$ cat src/rtl/rv_core_pkg.sv
// Shared definitions for the RISC-V core front end: fetch FSM states,
// datapath width and instruction alignment helpers.
package rv_core_pkg;

    localparam int XLEN = 32;
    localparam logic [1:0] INSTR_ALIGN_MASK = 2'b11;
    localparam logic [XLEN-1:0] PC_INCR = 32'd4;

    typedef enum logic [1:0] {
        ST_BOOT  = 2'd0,
        ST_REQ   = 2'd1,
        ST_VALID = 2'd2
    } fetch_state_t;

    function automatic logic is_misaligned(input logic [XLEN-1:0] addr);
        return (addr[1:0] & INSTR_ALIGN_MASK) != 2'b00;
    endfunction

endpackage

$ cat src/rtl/next_pc_select.sv
// Combinational next-PC priority mux: trap > redirect > sequential PC+4.
// A misaligned redirect target is replaced by the trap vector and flagged.
module next_pc_select
    import rv_core_pkg::*;
#(
    parameter logic [XLEN-1:0] TRAP_VECTOR = 32'h0000_0100
) (
    input  logic [XLEN-1:0] i_PC,
    input  logic            i_Trap,
    input  logic            i_Redirect,
    input  logic [XLEN-1:0] i_RedirectTarget,
    output logic [XLEN-1:0] o_NextPC,
    output logic            o_Event,
    output logic            o_Misalign
);

    logic target_bad;

    assign target_bad = is_misaligned(i_RedirectTarget);

    always_comb begin
        o_NextPC   = i_PC + PC_INCR;
        o_Event    = i_Trap | i_Redirect;
        o_Misalign = 1'b0;
        if (i_Trap) begin
            o_NextPC = TRAP_VECTOR;
        end else if (i_Redirect) begin
            o_NextPC   = target_bad ? TRAP_VECTOR : i_RedirectTarget;
            o_Misalign = target_bad;
        end
    end

endmodule

$ cat src/rtl/fetch_sequencer.sv
// Fetch FSM: drives the PC register enable/next value, runs the req/ack
// instruction-memory port and hands fetched words to decode via valid/ready.
module fetch_sequencer
    import rv_core_pkg::*;
#(
    parameter logic [XLEN-1:0] RESET_VECTOR = 32'h0000_0000,
    parameter logic [XLEN-1:0] TRAP_VECTOR  = 32'h0000_0100
) (
    input  logic            i_Clk,
    input  logic            i_Rst,
    input  logic [XLEN-1:0] i_PC,
    output logic            o_PC_EN,
    output logic [XLEN-1:0] o_NewPC,
    output logic            o_IMemReq,
    output logic [XLEN-1:0] o_IMemAddr,
    input  logic            i_IMemAck,
    input  logic [XLEN-1:0] i_IMemData,
    output logic [XLEN-1:0] o_Instr,
    output logic            o_InstrValid,
    input  logic            i_InstrReady,
    input  logic            i_Redirect,
    input  logic [XLEN-1:0] i_RedirectTarget,
    input  logic            i_Trap,
    output logic            o_MisalignErr,
    output logic [XLEN-1:0] o_FetchCount
);

    fetch_state_t    state_reg, state_next;
    logic            pend_valid_reg;
    logic [XLEN-1:0] pend_target_reg;
    logic            req_reg;
    logic [XLEN-1:0] addr_reg;
    logic [XLEN-1:0] instr_reg;
    logic            valid_reg;
    logic            misalign_reg;
    logic [XLEN-1:0] count_reg;

    logic            sel_event, sel_misalign;
    logic [XLEN-1:0] sel_pc;
    logic            pc_en_next;
    logic [XLEN-1:0] new_pc_next;
    logic            capture_next, accept_next;

    next_pc_select #(
        .TRAP_VECTOR(TRAP_VECTOR)
    ) u_next_pc_select (
        .i_PC            (i_PC),
        .i_Trap          (i_Trap),
        .i_Redirect      (i_Redirect),
        .i_RedirectTarget(i_RedirectTarget),
        .o_NextPC        (sel_pc),
        .o_Event         (sel_event),
        .o_Misalign      (sel_misalign)
    );

    always_comb begin
        state_next   = state_reg;
        pc_en_next   = 1'b0;
        new_pc_next  = '0;
        capture_next = 1'b0;
        accept_next  = 1'b0;
        case (state_reg)
            ST_BOOT: begin
                pc_en_next  = 1'b1;
                new_pc_next = RESET_VECTOR;
                state_next  = ST_REQ;
            end
            ST_REQ: begin
                // A redirect seen during this fetch (now or earlier) kills the returned word.
                if (i_IMemAck) begin
                    if (sel_event) begin
                        pc_en_next  = 1'b1;
                        new_pc_next = sel_pc;
                    end else if (pend_valid_reg) begin
                        pc_en_next  = 1'b1;
                        new_pc_next = pend_target_reg;
                    end else begin
                        capture_next = 1'b1;
                        state_next   = ST_VALID;
                    end
                end
            end
            ST_VALID: begin
                accept_next = i_InstrReady;
                if (sel_event || i_InstrReady) begin
                    pc_en_next  = 1'b1;
                    new_pc_next = sel_pc;
                    state_next  = ST_REQ;
                end
            end
            default: state_next = ST_BOOT;
        endcase
        if (i_Rst) begin
            pc_en_next  = 1'b0;
            new_pc_next = '0;
        end
    end

    always_ff @(posedge i_Clk) begin
        if (i_Rst) begin
            state_reg       <= ST_BOOT;
            pend_valid_reg  <= 1'b0;
            pend_target_reg <= '0;
            req_reg         <= 1'b0;
            addr_reg        <= '0;
            instr_reg       <= '0;
            valid_reg       <= 1'b0;
            misalign_reg    <= 1'b0;
            count_reg       <= '0;
        end else begin
            state_reg    <= state_next;
            req_reg      <= (state_next == ST_REQ);
            // Address follows the PC value that will be present once the request is up.
            addr_reg     <= (state_next == ST_REQ) ? (pc_en_next ? new_pc_next : i_PC) : '0;
            misalign_reg <= sel_misalign && (state_reg != ST_BOOT);

            if (state_reg == ST_REQ && !i_IMemAck && sel_event) begin
                pend_valid_reg  <= 1'b1;
                pend_target_reg <= sel_pc;
            end else if (state_reg != ST_REQ || i_IMemAck) begin
                pend_valid_reg  <= 1'b0;
            end

            if (capture_next) begin
                instr_reg <= i_IMemData;
                valid_reg <= 1'b1;
            end else if (state_reg == ST_VALID && state_next == ST_REQ) begin
                valid_reg <= 1'b0;
            end

            if (accept_next) begin
                count_reg <= count_reg + 1'b1;
            end
        end
    end

    assign o_PC_EN       = pc_en_next;
    assign o_NewPC       = new_pc_next;
    assign o_IMemReq     = req_reg;
    assign o_IMemAddr    = addr_reg;
    assign o_Instr       = instr_reg;
    assign o_InstrValid  = valid_reg;
    assign o_MisalignErr = misalign_reg;
    assign o_FetchCount  = count_reg;

endmodule

$ cat config.mk
export PLATFORM = ihp-sg13g2
export DESIGN_NAME = fetch_sequencer
export DESIGN_NICKNAME = d
export VERILOG_FILES = /design/src/rtl/rv_core_pkg.sv /design/src/rtl/next_pc_select.sv /design/src/rtl/fetch_sequencer.sv
export SDC_FILE = /design/constraint.sdc
export NUM_CORES = 1
export LEC_CHECK = 0
export ABC_AREA = 1
export BUFFER_PORTS_ARGS = -buffer_cell sg13g2_buf_4
export CAP_MARGIN = 30
export CORE_MARGIN = 20
export CORE_UTILIZATION = 57
export DETAILED_ROUTE_END_ITERATION = 10
export GPL_TIMING_DRIVEN = 1
export PLACE_DENSITY = 0.85
export RECOVER_POWER = 25
export SETUP_SLACK_MARGIN = 0.05
export SLEW_MARGIN = 20
export SYNTH_ARGS = -nofsm -noshare
export SYNTH_HDL_FRONTEND = slang
export SYNTH_HIERARCHICAL = 1
export SYNTH_SLANG_ARGS = --single-unit
$ cat constraint.sdc
create_clock -name i_Clk -period 7 [get_ports i_Clk]
set_clock_uncertainty 0.05 [all_clocks]
set_input_delay 0.35 -clock i_Clk [delete_from_list [all_inputs] [get_ports i_Clk]]
set_output_delay 0.35 -clock i_Clk [all_outputs]
set_load 0.05 [all_outputs]
Word-level counts from Yosys, hierarchy flattened

Index checks and enable logic that the tools add are counted.
W data, S select, Z words.

Word-level logic and storage cells: 62
Bits of input ports: 102
Output and inout bits: 132
Register bits after elaboration: 134

Mux-type cells: 32
Reductions and logical operators: 13
Equality and inequality tests: 4
Add/subtract/negate cells: 2
Bitwise logic cells: 2

Operators with widths:

| cell                    | count |
|---|---|
| $mux W32                | 9 |
| $pmux W32 S2            | 1 |
| $add A32 B1 Y32 const B | 1 |
| $add A32 B3 Y32 const B | 1 |
| $mux W1                 | 16 |
| $mux W2                 | 4 |
| $reduce_bool A2 Y1      | 4 |
| $pmux W2 S3             | 1 |
| $eq A2 B1 Y1 const B    | 2 |
| $logic_and A1 B1 Y1     | 4 |
| $pmux W1 S3             | 1 |
| $eq A2 B2 Y1 const B    | 1 |
| $logic_not A2 Y1        | 1 |
| $logic_or A1 B1 Y1      | 2 |
| $ne A2 B1 Y1 const B    | 1 |
| $reduce_or A2 Y1        | 1 |
| $logic_not A1 Y1        | 1 |
| $not A1 Y1              | 1 |
| $or A1 B1 Y1            | 1 |

Logic depth before layout (Yosys ltp)

Gate-level depths: netlist of the first run.

Word-level depth: 9
Mapped depth: 19
Gate-level depth less buffers: 19

By module

The synthesis of the first run kept the hierarchy.

By module, submodules not included:

| module          | times used | sequential area each (um^2) | cells an instance | area an instance (um^2) |
|---|---|---|---|---|
| fetch_sequencer | 1          | 6515.5                      | 730               | 11193.0 |
| next_pc_select  | 1          | 0.0                         | 181               | 1498.7 |

Least setup slack after synthesis of the first run

Ideal clock, no wire load.

Path kind: input to output
Start: in i_PC[4]
End: out o_NewPC[31]
Required time: 6.600 ns
Path buffers: 0
Arrival: 2.515 ns
Slack: 4.085 ns
Cell stages on the path: 16
Cells stage by stage: inv_1 -> nor3_2 -> nand4_1 -> nor3_2 -> nand4_1 -> nor3_2 -> nand4_1 -> nor3_2 -> nand4_1 -> nor3_2 -> nand3_1 -> nand2b_2 -> nand3_1 -> a21oi_1 -> nand2_1 -> a21oi_1

Word-level cells in the longest chain between the ends: 7
Elaborated cells on any way between the ends: 8
Those cells by class: 1 x add/sub; 7 x mux

Ends and longest elaborated chain:

| element             | line                  | RTL |
|---|---|---|
| from (decl)         | fetch_sequencer.sv:11 | `input logic [XLEN-1:0] i_PC,` |
| $add A32 B3 Y32 (*) | next_pc_select.sv:22  | `o_NextPC = i_PC + PC_INCR;` |
| $mux W32 (*)        | next_pc_select.sv:27  | `end else if (i_Redirect) begin` |
| $mux W32 (*)        | next_pc_select.sv:25  | `if (i_Trap) begin` |
| net sel_pc[31]      | fetch_sequencer.sv:39 | `logic [XLEN-1:0] sel_pc;` |
| $mux W32            | fetch_sequencer.sv:71 | `if (sel_event) begin` |
| $mux W32            | fetch_sequencer.sv:70 | `if (i_IMemAck) begin` |
| $pmux W32 S2 (*)    | fetch_sequencer.sv:62 | `case (state_reg)` |
| $mux W32 (*)        | fetch_sequencer.sv:93 | `if (i_Rst) begin` |
| to (decl)           | fetch_sequencer.sv:13 | `output logic [XLEN-1:0] o_NewPC,` |

Mark *: on every way through the listed nets, which the timed path passes. The rest lies on a longest branch.

Worst setup path in the final report of the first run

Start: in i_PC[2]
End: out o_NewPC[31]

Same word-level chain as after synthesis.

==> flow_summary.yaml, run 1 <==
worst_setup_path:
  worstSetupEndpointType: "output port"
  arrival_ns: 3.05
  cp-startpoint: "i_PC[2]"
  timing.rr.start: "state_reg[0]"
  reg2reg_depth: 13
  rrSetupSlack_ns: 4.63
  endpoint: "o_NewPC[31]"
  r2r-end: "o_FetchCount[29]"
  crit_type: "input port to output port"
  required_ns: 6.60
  cp-start-kind: "input port"
  path_max_fanout: 6
yosys:
  seq_area_frac_synth_pct: 51.3
  post_synth_and_or_nand_nor_area_fraction_pct: 21.2
  synthCells: 911
  avgSynthCellArea_um2: 13.9
  synth_top_cell_by_area: "dfrbpq_1"
  synth.distinct_cells: 29
  muxShareOfSynthArea_pct: 0
  ys_warn_count: 4
  syn-cell-area_um2: 12700
  synth_xor_area_share_pct: 0.343
  yosysTopAreaCellShare_pct: 51.3
  ys_ff_latch: 133
  ys.flop_type: "dfrbpq_1"
  synth-compound-area-share_pct: 17.2
  synth_comb_area_leader: "simple AND/OR/NAND/NOR gates"
  synth_area_leaders: "dfrbpq_1 51%, a21oi_1 9.9%, nand2_1 8.9%"
timing:
  post-route-period-util_pct: 49.3
  final.min_clock_period_ns: 3.45
  report.final.slew_viol_count: 0
  setup-violations-final: 0
  rsz0062_at_grt: "false"
  drv_fanout: 1
  fmax_mhz: 290
  worst_pin_slew_ns: 0.282
  maxSlewHeadroom_pct: 88.8
  hold_viol: 0
  tns_ns: 0
global_routing:
  use_metal2_pct: 33.1
  grt_pass1_vias: 7235
  antenna_found_initial: 0
  grt_first_pass_wirelength_um: 51400
  grtUsagemetal4_pct: 1.03
  grt_max_degree: 17
  track_usage_pct: 12.6
  grt-ovfl-total: 0
  use_metal3_pct: 18.1
  busiest_layer: "Metal2"
place:
  port_buffers: 233
  gp_congestion: 0.575
  hpwl_um: 25900
  dpl.cell_count: 1294
clock_tree:
  clk_latency_ns: 0.37
  cts.sinks: 133
  h-tree-depth: 5
  clkTransAtPathRegs_ns: 0.02
  cts_setup_buffers: 0
  postCtsResizedCells: 0
  cts_hold_buf: 0
  clockBufferDepth: 3
  cts_buffers: 49
  clock-root-buffer: "buf_8"
  cts_tree: "built"
route:
  drc: 0
  drtIter0Drc: 442
  wl_per_cell_um: 25.1
  antenna_left: 0
  via_per_inst: 5.45
  vias: 7343
  postRouteWirelength_um: 33900
  dr.pass1.iters: 4
pwr:
  p_sw_share_pct: 19.3
  pwr_density_cell_nw_per_um2: 125
  clkPwrFrac_pct: 42.2
  p_int_uw: 1830
  leakagePower_uw: 0.343
  comb_power_share_pct: 9.4
  p_sw_uw: 438
  vdd_drop_max_mv: 4.85
  power_frac_seq_pct: 48.3
finish:
  area_delta_synth_final_pct: 43.7
  final_nets: 1447
  layout-drive-gt1-share_pct: 17.6
  num_antenna_cells: 0
  stdcell_count: 1348
  final_core_util_pct: 85.3
floorplan:
  die_h_um: 189
  core.rowCount: 38
  taps: 0
  die_w_um: 189
  die-area_um2: 35800
  core_um2: 21400
  pin_count: 234
  start_util_pct: 59.4
run_status:
  status: "finished, violations left"
  failed_checks: "fanout limit"
min_path:
  hold_class: "input port to flop"
  holdPathStages: 2
run:
  drv_cap: 0
==> critical path, cell delays in order <==
cell	delay [ns]
buf_4	0.08
nand2_2	0.07
nor3_2	0.12
nand4_1	0.21
nor3_2	0.16
nand4_1	0.25
nor3_2	0.17
nand4_1	0.27
nor3_2	0.16
nand4_1	0.23
nor3_2	0.21
nand3_1	0.16
nand2b_2	0.05
nand3_1	0.09
a21oi_1	0.11
nand2_1	0.07
a21oi_1	0.11
buf_4	0.16
==> metal layers <==
| metal | vias to the layer above | wire (µm) |
|---|---|---|
| Metal5 | - | 0 |
| Metal4 | 0 | 1960 |
| Metal3 | 266 | 13800 |
| Metal2 | 3316 | 18100 |
| Metal1 | 3761 | - |
==> through the flow <==
step | total power, µW | area [µm²] | hold WS, ns | worst slack, ns
2_1_floorplan | 1230 | 13600 | 0.216 | 4.08
3_3_place_gp | 1320 | 17200 | 0.226 | 3.73
5_1_grt | 2330 | 18200 | 0.0649 | 3.22
6_report | 2270 | 18200 | 0.0778 | 3.55
3_5_place_dp | 1330 | 17200 | 0.228 | 3.66
4_1_cts | 2290 | 18700 | 0.0749 | 3.56
==> how the worst min path moves through the flow <==
stage / slack, ns / start / endpoint
floorplan: 0.22 / pend_target_reg[0] / pend_target_reg[0]
global placement: 0.23 / pend_target_reg[13] / pend_target_reg[13]
detailed placement: 0.23 / pend_target_reg[10] / pend_target_reg[10]
CTS: 0.07 / i_IMemAck / pend_valid_reg
global route: 0.06 / i_IMemAck / pend_valid_reg
finish: 0.08 / i_IMemAck / pend_valid_reg
==> power groups by stage <==
stage	logic [µW]	registers (µW)	clock network (µW)
2_1_floorplan	80.5	1150	0
3_3_place_gp	220	1100	0
3_5_place_dp	224	1110	0
4_1_cts	227	1100	964
5_1_grt	233	1100	1000
6_report	215	1100	958
==> cell usage in the layout, fill, tap and decap left out, drive strengths merged, types with 2 or more instances in the layout <==
| master | instances |
|---|---|
| a21o | 5 |
| a21oi | 139 |
| and2 | 6 |
| buf | 346 |
| dfrbpq | 133 |
| inv | 172 |
| nand2 | 157 |
| nand2b | 6 |
| nand3 | 26 |
| nand4 | 11 |
| nor2 | 54 |
| nor2b | 14 |
| nor3 | 43 |
| nor4 | 3 |
| o21ai | 92 |
| tiehi | 133 |
| xor2 | 2 |
==> cell usage after synthesis, types with 2 or more instances <==
cell,instances
a21o_1,5
a21oi_1,139
and2_1,6
buf_1,46
dfrbpq_1,133
inv_1,166
nand2_1,155
nand2_2,2
nand2b_1,4
nand2b_2,2
nand3_1,26
nand4_1,11
nor2_1,51
nor2_2,3
nor2b_1,13
nor3_1,34
nor3_2,9
nor4_1,3
o21ai_1,92
xor2_1,2
==> final cells by class <==
type	instances	area [µm²]
clock buffers	49	1500
clock inverters	5	27.2
fillers	803	3140
inverters	167	922
multi-input cells	564	4910
flip-flops and latches	133	6520
tie cells	133	965
repair buffers	297	3390
==> cells by family after synthesis <==
family / Yosys count
AO/OA/AOI/OAI: 238
buffers and inverters: 213
XOR/XNOR: 3
other: 1
AND/OR/NAND/NOR: 323
flip-flops: 133
Note: power is estimated with default switching activity, not from simulation.
==> inputs of run 2 (changes only) <==
Settings changed: CORE_UTILIZATION 57 to 48, PLACE_DENSITY 0.85 to 0.76.
Clock period 7 ns to 2.8 ns, I/O delays scaled along.
==> flow_summary.yaml, run 2 (synthesized netlist as in run 1, its figures left out) <==
worst_setup_path:
  crit_top_cell: "nor3_2"
  crit_type: "input port to output port"
  max_stage_delay_ns: 0.20
  arrival_ns: 2.63
  cp_cell_sequence: "buf_16, nand2_2, nor3_2, nand4_1, buf_2, nor3_2, nand4_1, nor3_2, nand4_1, nor3_2, nand4_1, buf_2, nor3_2, buf_2, nand3_1, nand2_1, nand3_1, o21ai_1, nand2_1, a21oi_2, buf_8"
  path_max_fanout: 3
  cp-start-kind: "input port"
  worstSetupEndpointType: "output port"
  required_ns: 2.61
  crit_slowest_cell: "nand4_1"
timing:
  rsz0062_at_grt: "true"
  report.final.slew_viol_count: 0
  setup-violations-final: 3
  hold_viol: 0
  worst_pin_slew_ns: 0.397
  tns_ns: -0.0500
  final.min_clock_period_ns: 2.82
  post-route-period-util_pct: 101
  fmax_mhz: 354
  layout_setup_ws_ns: -0.0229
  drv_fanout: 1
  maxSlewHeadroom_pct: 84.2
clock_tree:
  clk_latency_ns: 0.37
  cts_tree: "built"
  cts_buffers: 49
  clkTransAtPathRegs_ns: 0.02
  h-tree-depth: 5
  cts.sinks: 133
  clock-root-buffer: "buf_8"
  clockBufferDepth: 3
global_routing:
  grt_first_pass_wirelength_um: 52600
  grt_max_degree: 17
  grt_pass1_vias: 7571
  antenna_found_initial: 0
  grt-ovfl-total: 0
  track_usage_pct: 11.1
place:
  hpwl_um: 25700
  gp_congestion: 0.602
  dpl.cell_count: 1296
  port_buffers: 233
  placed_cell_area_um2: 17200
finish:
  layout-drive-gt1-share_pct: 17.3
  final_nets: 1535
  regArea_um2: 6520
  fill_cells: 1129
  final_area_um2: 19700
  final_common_cell: "inv_1"
  multi_input_area_um2: 4940
  num_antenna_cells: 0
  final_core_util_pct: 76.3
  final_cell_mix: "170 x inv_1, 161 x buf_4, 154 x nand2_1"
  area_delta_synth_final_pct: 54.8
  stdcell_count: 1436
pwr:
  clkPwrFrac_pct: 41.7
  comb_power_share_pct: 10.5
  power_frac_seq_pct: 47.8
  vdd_drop_max_mv: 4.78
  leakagePower_uw: 0.545
  p_sw_uw: 1100
  pwr_density_cell_nw_per_um2: 292
  p_int_uw: 4640
  p_sw_share_pct: 19.2
floorplan:
  core_um2: 25800
  pin_count: 234
  start_util_pct: 49.3
  die_h_um: 203
  die_w_um: 203
  core.rowCount: 42
  taps: 0
  die-area_um2: 41000
route:
  via_per_inst: 5.26
  vias: 7548
  antenna_left: 0
  dr.pass1.iters: 4
  drtIter0Drc: 434
  drc: 0
  wl_per_cell_um: 24.3
  postRouteWirelength_um: 34900
run_status:
  failed_checks: "fanout limit, setup timing"
  status: "finished, violations left"
min_path:
  hold_class: "input port to flop"
run:
  drv_cap: 0
-- run 2: cell types whose count changed in the layout (fill, tap and decap cells not counted), sizes merged --
cell	before	now
dlygate4sd3	0	68
buf	346	366
-- run 2: path summary, 6_finish.rpt --
path / start / to / slack (ns) / cells past startpoint
hold / removal: i_RedirectTarget[31] / pend_target_reg[31] / 0.05 / 5
hold reg to reg: pend_target_reg[13] / pend_target_reg[13] / 0.24 / 2
setup / recovery: i_PC[3] / o_NewPC[28] / -0.02 / 21
setup reg to reg: state_reg[0] / o_FetchCount[27] / 0.48 / 13
-- run 2: final cells by class --
class	instances	share of cell area (%)
Sequential cell	133	33.2
Multi-Input combinational cell	564	25.1
Clock inverter	5	0.138
Clock buffer	49	7.65
Inverter	167	4.70
Tie cell	133	4.91
Timing Repair Buffer	385	24.3
-- run 2: power groups by stage --
| stage | Clock, µW | Sequential, µW | Combinational [µW] |
|---|---|---|---|
| final | 2390 | 2740 | 603 |
| after global routing | 2510 | 2750 | 652 |
| after CTS | 2410 | 2750 | 623 |
| after detailed placement | 0 | 2770 | 559 |
| after global placement | 0 | 2760 | 555 |
| after floorplan | 0 | 2870 | 201 |
-- run 2: repair_timing --
action | in CTS | in global routing
setup buffers | 0 | 18
gates resized for setup | 0 | 18
hold buffers | 68 | 0
hold endpoints to repair | 69 | 0
setup endpoints to repair | 0 | 7
-- run 2: stage by stage --
stage	setup slack (ns)	power, µW	hold WS, ns
final	-0.0229	5740	0.0498
after detailed placement	0.0930	3330	0.230
after global placement	0.150	3320	0.225
after global routing	-0.193	5910	0.0407
after CTS	0.0561	5780	0.0337
after floorplan	0.165	3070	0.151
-- run 2: critical path, delay by kind of cell --
kind,cells,cell delay (ns)
and+or+nand+nor,14,1.75
AOI/OAI and AO/OA,2,0.20
buffers and inverters,5,0.52
-- run 2: per-layer routing --
layer | routed length (µm) | track usage (%) | part of all wire [%]
Metal4 | 1110 | 0.290 | 3.2
Metal3 | 14800 | 16.8 | 42
Metal5 | 3 | 0 | 0.0086
Metal2 | 19000 | 28.6 | 54
==> inputs of run 3 (changes only) <==
Settings changed: PLACE_DENSITY 0.76 to 0.85.
==> flow_summary.yaml, run 3 (synthesized netlist as in run 1, its figures left out) <==
timing:
  tns_ns: 0
  hold_ws_ns: 0.0552
  maxSlewHeadroom_pct: 81.6
  post-route-period-util_pct: 99.3
  final.min_clock_period_ns: 2.78
  worst_pin_slew_ns: 0.461
  setup-violations-final: 0
  hold_viol: 0
  fmax_mhz: 360
  layout_setup_ws_ns: 0.0210
  drv_fanout: 1
  rsz0062_at_grt: "true"
  report.final.slew_viol_count: 0
run_status:
  failed_checks: "fanout limit"
  status: "finished, violations left"
finish:
  final_common_cell: "inv_1"
  final_area_um2: 19700
  area_delta_synth_final_pct: 55.2
  final_cell_mix: "170 x inv_1, 160 x buf_4, 152 x nand2_1"
  final_nets: 1536
  fill_cells: 1059
  layout-drive-gt1-share_pct: 17.8
  num_antenna_cells: 0
worst_setup_path:
  path_max_fanout: 4
  cp-start-kind: "input port"
  crit_slowest_cell: "dlygate4sd3_1"
  crit_type: "input port to output port"
  arrival_ns: 2.59
  cp-startpoint: "i_PC[9]"
  cp_cell_sequence: "dlygate4sd3_1, buf_4, inv_1, nor3_2, nand4_1, nor3_2, nand4_1, nor3_2, nand4_1, buf_2, nor3_2, buf_2, nand3_1, nand2_1, nand3_1, o21ai_1, nand2_1, a21oi_2, buf_8"
  crit_top_cell: "nor3_2"
  max_stage_delay_ns: 0.36
  worstSetupEndpointType: "output port"
  reg2reg_depth: 13
  rrSetupSlack_ns: 0.47
  required_ns: 2.61
  r2r-end: "o_FetchCount[29]"
  timing.rr.start: "state_reg[0]"
clock_tree:
  clockBufferDepth: 3
  h-tree-depth: 5
  cts_buffers: 49
  cts.sinks: 133
  clkTransAtPathRegs_ns: 0.03
  clk_latency_ns: 0.37
  cts_tree: "built"
  clock-root-buffer: "buf_8"
run:
  drv_cap: 0
min_path:
  holdPathEnd: "pend_target_reg[31]"
  hp-start: "i_RedirectTarget[31]"
  hold_class: "input port to flop"
  holdPathStages: 5
route:
  via_per_inst: 5.61
  drtIter0Drc: 696
  drc: 0
  vias: 8055
  dr.pass1.iters: 6
  wl_per_cell_um: 26.1
  postRouteWirelength_um: 37500
  antenna_left: 0
floorplan:
  core_um2: 25800
  start_util_pct: 49.3
  die_w_um: 203
  taps: 0
  pin_count: 234
  core.rowCount: 42
  die_h_um: 203
  die-area_um2: 41000
global_routing:
  antenna_found_initial: 0
  grt_pass1_vias: 7555
  track_usage_pct: 11.7
  grt_first_pass_wirelength_um: 54700
  grt-ovfl-total: 0
  grt_max_degree: 17
place:
  pre_cts_slack_ns: -0.0183
  port_buffers: 233
  placed_cell_area_um2: 17200
  gp_congestion: 0.590
  hpwl_um: 26100
pwr:
  vdd_drop_max_mv: 8.76
  power_uw: 5770
  pwr_density_cell_nw_per_um2: 293
  leakagePower_uw: 0.561
[run 3: cell types whose count changed in the layout (fill, tap and decap cells not counted), sizes merged]
cell and change:
buf +1
[run 3: per-stage QoR]
| stage | util (%) | cells |
|---|---|---|
| 6_report | 76.5 | 1437 |
| 5_1_grt | 76.5 | 1437 |
| 4_1_cts | 77.1 | 1422 |
| 3_5_place_dp | 66.7 | 1295 |
| 3_3_place_gp | 66.7 | 1295 |
| 2_1_floorplan | - | 1043 |
[run 3: report_power, final]
group | internal, µW | switching, µW
clock | 1700 | 709
sequential | 2710 | 31.0
combinational | 229 | 387
[run 3: layer usage]
layer / share of wire, % / wire length, µm / vias to the layer above / global-route usage, %
Metal3: 38 / 14300 / 400 / 15.9
Metal4: 5.9 / 2210 / 10 / 0.494
Metal5: 0.21 / 78 / - / 0
Metal1: - / - / 3943 / -
Metal2: 56 / 20900 / 3702 / 32.2
[run 3: final cells by class]
class / count / area (µm²) / share of cell area [%]
Sequential cell: 133 / 6520 / 33.1
Multi-Input combinational cell: 564 / 4970 / 25.2
Timing Repair Buffer: 386 / 4800 / 24.4
Clock buffer: 49 / 1500 / 7.64
Tie cell: 133 / 965 / 4.90
Inverter: 167 / 924 / 4.69
Clock inverter: 5 / 27.2 / 0.138
[run 3: worst max-delay path: cells and delay by family]
family | cells | cell delay, ns
simple gates | 11 | 1.36
buf+inv | 6 | 0.89
compound gates | 2 | 0.20
[run 3: worst max path at each step]
stage	to	slack [ns]	cells past startpoint
floorplan	o_IMemAddr[31]	0.16	18
global placement	o_NewPC[31]	0.08	18
detailed placement	o_NewPC[31]	-0.02	18
CTS	o_NewPC[28]	0.05	19
global route	o_NewPC[29]	-0.12	21
finish	o_NewPC[28]	0.02	19
[run 3: timing repair]
action	CTS	global route
hold buffers	68	0
gates resized for setup	0	24
endpoints found under the hold margin	70	0
setup endpoints to repair	3	8
pin swaps	5	15
setup buffers	5	15
